--- config.mk ---
export PLATFORM = ihp-sg13g2
export DESIGN_NAME = seq_det_prog
export DESIGN_NICKNAME = d
export VERILOG_FILES = /design/src/rtl/seq_det_prog.sv
export SDC_FILE = /design/constraint.sdc
export NUM_CORES = 1
export LEC_CHECK = 0
export ABC_CLOCK_PERIOD_IN_PS = 1600
export BUFFER_PORTS_ARGS = -buffer_cell sg13g2_buf_1
export CORE_UTILIZATION = 57
export CTS_CLUSTER_SIZE = 6
export DETAILED_ROUTE_END_ITERATION = 16
export PLACE_DENSITY_LB_ADDON = 0.12
export SYNTH_ARGS = -nofsm -noshare
export SYNTH_HDL_FRONTEND = slang
export SYNTH_SLANG_ARGS = --single-unit
--- constraint.sdc ---
create_clock -name clk -period 1.6 [get_ports clk]
set_input_delay 0.16 -clock clk [delete_from_list [all_inputs] [get_ports clk]]
set_output_delay 0.16 -clock clk [all_outputs]
set_load 0.1 [all_outputs]
--- src/rtl/seq_det_prog.sv ---
// Programmable serial pattern detector: runtime-loadable pattern (1..MAX_LEN bits), registered match pulse.
// Define SEQ_DET_COUNT_EN to add the saturating match_cnt output.
module seq_det_prog #(
  parameter int unsigned                MAX_LEN       = 8,
  parameter int unsigned                LEN_W         = $clog2(MAX_LEN + 1),
  parameter logic        [MAX_LEN-1:0]  RESET_PATTERN = 8'b0001_1011,
  parameter int unsigned                RESET_LEN     = 5,
  parameter bit                         RESET_OVERLAP = 1'b1,
  parameter int unsigned                CNT_W         = 16
) (
  input  logic               clk,
  input  logic               reset,
  input  logic               din,
  input  logic               din_valid,
  input  logic               cfg_load,
  input  logic [MAX_LEN-1:0] cfg_pattern,
  input  logic [LEN_W-1:0]   cfg_len,
  input  logic               cfg_overlap,
  output logic               dout,
  output logic               busy
`ifdef SEQ_DET_COUNT_EN
  ,
  output logic [CNT_W-1:0]   match_cnt
`endif
);

  typedef enum logic [1:0] {StIdle, StFill, StRun} state_e;

  localparam logic [LEN_W-1:0] MaxLen = LEN_W'(MAX_LEN);
  localparam logic [LEN_W-1:0] RstLen = (RESET_LEN > MAX_LEN) ? MaxLen : LEN_W'(RESET_LEN);
  localparam state_e           RstState = (RstLen == '0) ? StIdle : StFill;

  logic [MAX_LEN-1:0] pattern_q, pattern_d;
  logic [LEN_W-1:0]   len_q, len_d;
  logic               overlap_q, overlap_d;
  // The oldest history bit is shifted out before it could ever be compared, so it is not stored.
  logic [MAX_LEN-2:0] hist_q, hist_d;
  logic [LEN_W-1:0]   fill_q, fill_d;
  state_e             state_q, state_d;
  logic               dout_q, dout_d;

  logic [MAX_LEN-1:0] hist_next;
  logic [MAX_LEN-1:0] mask;
  logic [LEN_W:0]     fill_inc;
  logic [LEN_W-1:0]   fill_sat;
  logic [LEN_W-1:0]   cfg_len_clamped;
  logic               window_eq;
  logic               match;

  always_comb begin
    hist_next = {hist_q, din};
    for (int i = 0; i < MAX_LEN; i++) begin
      mask[i] = (LEN_W'(i) < len_q);
    end
    window_eq       = ((hist_next ^ pattern_q) & mask) == '0;
    fill_inc        = {1'b0, fill_q} + 1'b1;
    fill_sat        = (fill_inc >= {1'b0, len_q}) ? len_q : fill_inc[LEN_W-1:0];
    cfg_len_clamped = (cfg_len > MaxLen) ? MaxLen : cfg_len;
    match           = din_valid && !cfg_load && (state_q != StIdle) &&
                      (fill_inc >= {1'b0, len_q}) && window_eq;
  end

  always_comb begin
    pattern_d = pattern_q;
    len_d     = len_q;
    overlap_d = overlap_q;
    hist_d    = hist_q;
    fill_d    = fill_q;
    state_d   = state_q;
    dout_d    = 1'b0;

    if (cfg_load) begin
      pattern_d = cfg_pattern;
      len_d     = cfg_len_clamped;
      overlap_d = cfg_overlap;
      hist_d    = '0;
      fill_d    = '0;
      state_d   = (cfg_len_clamped == '0) ? StIdle : StFill;
    end else if (din_valid && (state_q != StIdle)) begin
      hist_d = hist_next[MAX_LEN-2:0];
      dout_d = match;
      // Non-overlapping: the matched window is consumed, so refill from scratch.
      if (match && !overlap_q) begin
        fill_d  = '0;
        state_d = StFill;
      end else begin
        fill_d  = fill_sat;
        state_d = (fill_sat == len_q) ? StRun : StFill;
      end
    end
  end

  always_ff @(posedge clk or posedge reset) begin
    if (reset) begin
      pattern_q <= RESET_PATTERN;
      len_q     <= RstLen;
      overlap_q <= RESET_OVERLAP;
      hist_q    <= '0;
      fill_q    <= '0;
      state_q   <= RstState;
      dout_q    <= 1'b0;
    end else begin
      pattern_q <= pattern_d;
      len_q     <= len_d;
      overlap_q <= overlap_d;
      hist_q    <= hist_d;
      fill_q    <= fill_d;
      state_q   <= state_d;
      dout_q    <= dout_d;
    end
  end

  assign dout = dout_q;
  assign busy = (state_q != StIdle);

`ifdef SEQ_DET_COUNT_EN
  logic [CNT_W-1:0] cnt_q, cnt_d;

  always_comb begin
    cnt_d = cnt_q;
    if (cfg_load) begin
      cnt_d = '0;
    end else if (match && (cnt_q != '1)) begin
      cnt_d = cnt_q + 1'b1;
    end
  end

  always_ff @(posedge clk or posedge reset) begin
    if (reset) begin
      cnt_q <= '0;
    end else begin
      cnt_q <= cnt_d;
    end
  end

  assign match_cnt = cnt_q;
`endif

endmodule

==> impl_results.md <==
* Row cnt at 17
* Synth warn at 1
* Pin count of the biggest net entering global routing at 9
* Metal2 WL at 2.106 mm
* Cell count after synthesis at 154
* Final wirelength at 4.330 mm
* Num CTS Buffers at 5
* Vias at 1185
* Clk_skew at between 0.008 and 0.009 ns
* Cts hold-fix bufs at 0
* Count leader, synth: dfrbpq_1
* Largest area contributor in the netlist: dfrbpq_1
* Crit path from: fill_q[1]
* Reg-to-reg startpoint: fill_q[1]
* Die X at 102.0 um
* Yosys top cell area share at 51.75%
* Vias/cell at ~6.5
* Max clock buf depth at 2
* Largest cells by area after synthesis: dfrbpq_1 (52%), a21oi_1 (6.0%), a22oi_1 (5.5%)
* DP Wirelength at between 3 and 4 mm
* Metal3 WL post-DR at about 2.1 mm
* Mapped Nets at around 170
* # DRC at 0
* LEAKAGE at 104.9 nW
* Io pins at 20
* Arr. time, crit path at between 1.5 and 2 ns
* Worst R2R Setup Slack at 0.14 ns
* Post-CTS Resized at 0
* R2r endpoint: fill_q[3]
* N_taps at 0
* Num Clock Sinks at 27
* Core Area at 0.004257 mm^2
* Fin crit share at 90.95%
* Max incr delay on CP at 0.28 ns
* R2R depth at 7
* Status: completed
* Post-layout nets at 201
* Crit path to: fill_q[3]
* H-tree levels at 2
* Post-synthesis xor/xnor area fraction at 3.975%
* Number of max-cap violations at 0
* Number of global-route vias before repair at around 1200
* Peak supply drop at 4191 uV
* Final cell count without fillers at 182
* Initial DRC count at 65
* Synthesized cell area at 0.002556 mm^2
* Gr ovfl total at 0
* Slowest cell on the critical path: a221oi_1
* Global-route wire length before repair at 7.156 mm
* Clk slew on worst S/H paths at 0.08 ns
* Largest family of logic cells by synthesized area: compound AO/OA/AOI/OAI gates
* CP Capture Type: register
* Setup Fix Bufs, Post-CTS at 0
* RSZ-0062 raised after global routing: no
* Clock root cell: buf_2
* Crit path cell chain: nand2b_1 > nand2_1 > a221oi_1 > o21ai_1 > a21oi_2 > nand3_1 > a21oi_1
* Synthesized area per cell at approximately 17 um^2
* Flop and latch count out of synthesis at 27
* Skew-Pair Late Insertion Delay at 0.20 ns
* Initial antenna violation count at 0
* PwrDens at between 400 and 500 mW/mm^2
* Routed WL per cell at 23.79 um
* Final hold violation count at 0
* Slew margin rel. at 83.15%
* Post-synth cell types at 29
* DIE HEIGHT at 102.0 um
* Post-synthesis mux area share at around 3.5%
* CTS tree: done
* Pins over their fanout limit at 0
* N_diodes at 0
* Layout area overhead at 7.310%
* Register area share after synthesis at approximately half
* Initial core utilization at 60.06%
* Simple-gate share of the synthesized area at 16.33%
* Slew Limit Fails at 0
* Dominant synthesized flop cell: dfrbpq_1
* Dpl cells at ~180
* Fin Setup TNS at 0 ns
* Port Buffers at 19
* Gr usage total at just over 6%
* Worst-Margin Slew at 0.4224 ns
* Final setup violating endpoints at 0
* Metal4 WL post-DR at 89 um
* CP Launch Type: register
* Share of layout cells above drive strength 1 at 5.495%
* Top cells by count, synth: dfrbpq_1 (27), a21oi_1 (17), inv_1 (14)
* Min-Delay Path Class: input port to register
* Final RePlAce weighted congestion at 0.4939
* First-pass DRT Iterations at 4
* Antenna-violating nets left at 0
* Crit-path max FO at 8
* Max Clk Rate at 0.6872 GHz
* Compound-gate portion of the synthesized area at between 10% and 20%
* Worst EP required at 1.68 ns
* Min cycle time layout at 1.455 ns
* Crit Path Class: register to register
* Die area at between 0.01 and 0.015 mm^2
## final cells by class
type / instances / area, um^2
Inverter: 15 / 87.09
Fill cell: 229 / 1513
Multi-Input combinational cell: 106 / 1080
Timing Repair Buffer: 28 / 203.2
Sequential cell: 27 / 1323
Clock buffer: 5 / 45.36
Clock inverter: 1 / 5.443
## power breakdown
part,internal (mW),switching [mW]
sequential,0.942,0.0278
combinational,0.0602,0.0971
clock,0.0647,0.126
## sequential cells by signal, summed over array words and instances (netlist names)
register   flops
fill_q         4
overlap_q      1
len_q          4
state_q        2
pattern_q      8
hist_q         7
dout           1
## placed cells by master (no fill, tap or decap), types with 2 or more instances in the layout
cell type  instances
buf_1             28
dfrbpq_1          27
a21oi_1           17
inv_1             15
a22oi_1           13
nand2_1           12
nor2_1            12
o21ai_1           10
mux2_1             5
buf_2              5
nand2b_1           4
xnor2_1            4
nor3_1             4
nand3_1            4
a221oi_1           3
and3_1             3
xor2_1             3
a21o_1             2
or2_1              2
## critical path: cells and delay by family, from the launching register on
kind / cells / cell delay, ns
flops: 1 / 0.25
compound gates: 4 / 0.79
simple gates: 3 / 0.28
## layer usage
layer	vias to the layer above	GRT usage [%]	share of wire, %
Metal1	616	-	-
Metal2	545	15.13	49
Metal3	24	10.04	49
Metal4	0	0	2.1
Metal5	-	0	0
## kinds of logic (layout without fill, tap and decap cells)
kind of cell           after synthesis  in the layout
AO/OA/AOI/OAI                       46             46
XOR/XNOR                             7              7
buffers and inverters               21             49
flip-flops                          27             27
multiplexers                         5              5
AND/OR/NAND/NOR                     48             48
## stage by stage
step           hold slack (ns)  utilization (%)  instance area, um^2  setup WS (ns)  total power, mW
6_report               0.08419            64.45                 2743         0.1448            1.318
5_1_grt                0.05486            64.45                 2743        0.01505            1.365
4_1_cts                0.07737            64.45                 2743         0.1716            1.320
3_3_place_gp            0.2951            63.26                 2693         0.3081            1.136
2_1_floorplan           0.2337                -                 2556         0.1084            1.101
3_5_place_dp            0.2965            63.26                 2693         0.1837            1.142
## worst min path at each step
stage                        start           end  slack, ns  cells after the start
floorplan               cfg_len[2]      len_q[2]       0.23                      1
global placement      pattern_q[0]  pattern_q[0]       0.30                      2
detailed placement  cfg_pattern[3]  pattern_q[3]       0.30                      2
CTS                 cfg_pattern[3]  pattern_q[3]       0.08                      2
global route        cfg_pattern[3]  pattern_q[3]       0.05                      2
finish              cfg_pattern[3]  pattern_q[3]       0.08                      2
Power figures use the tool's default switching activity.
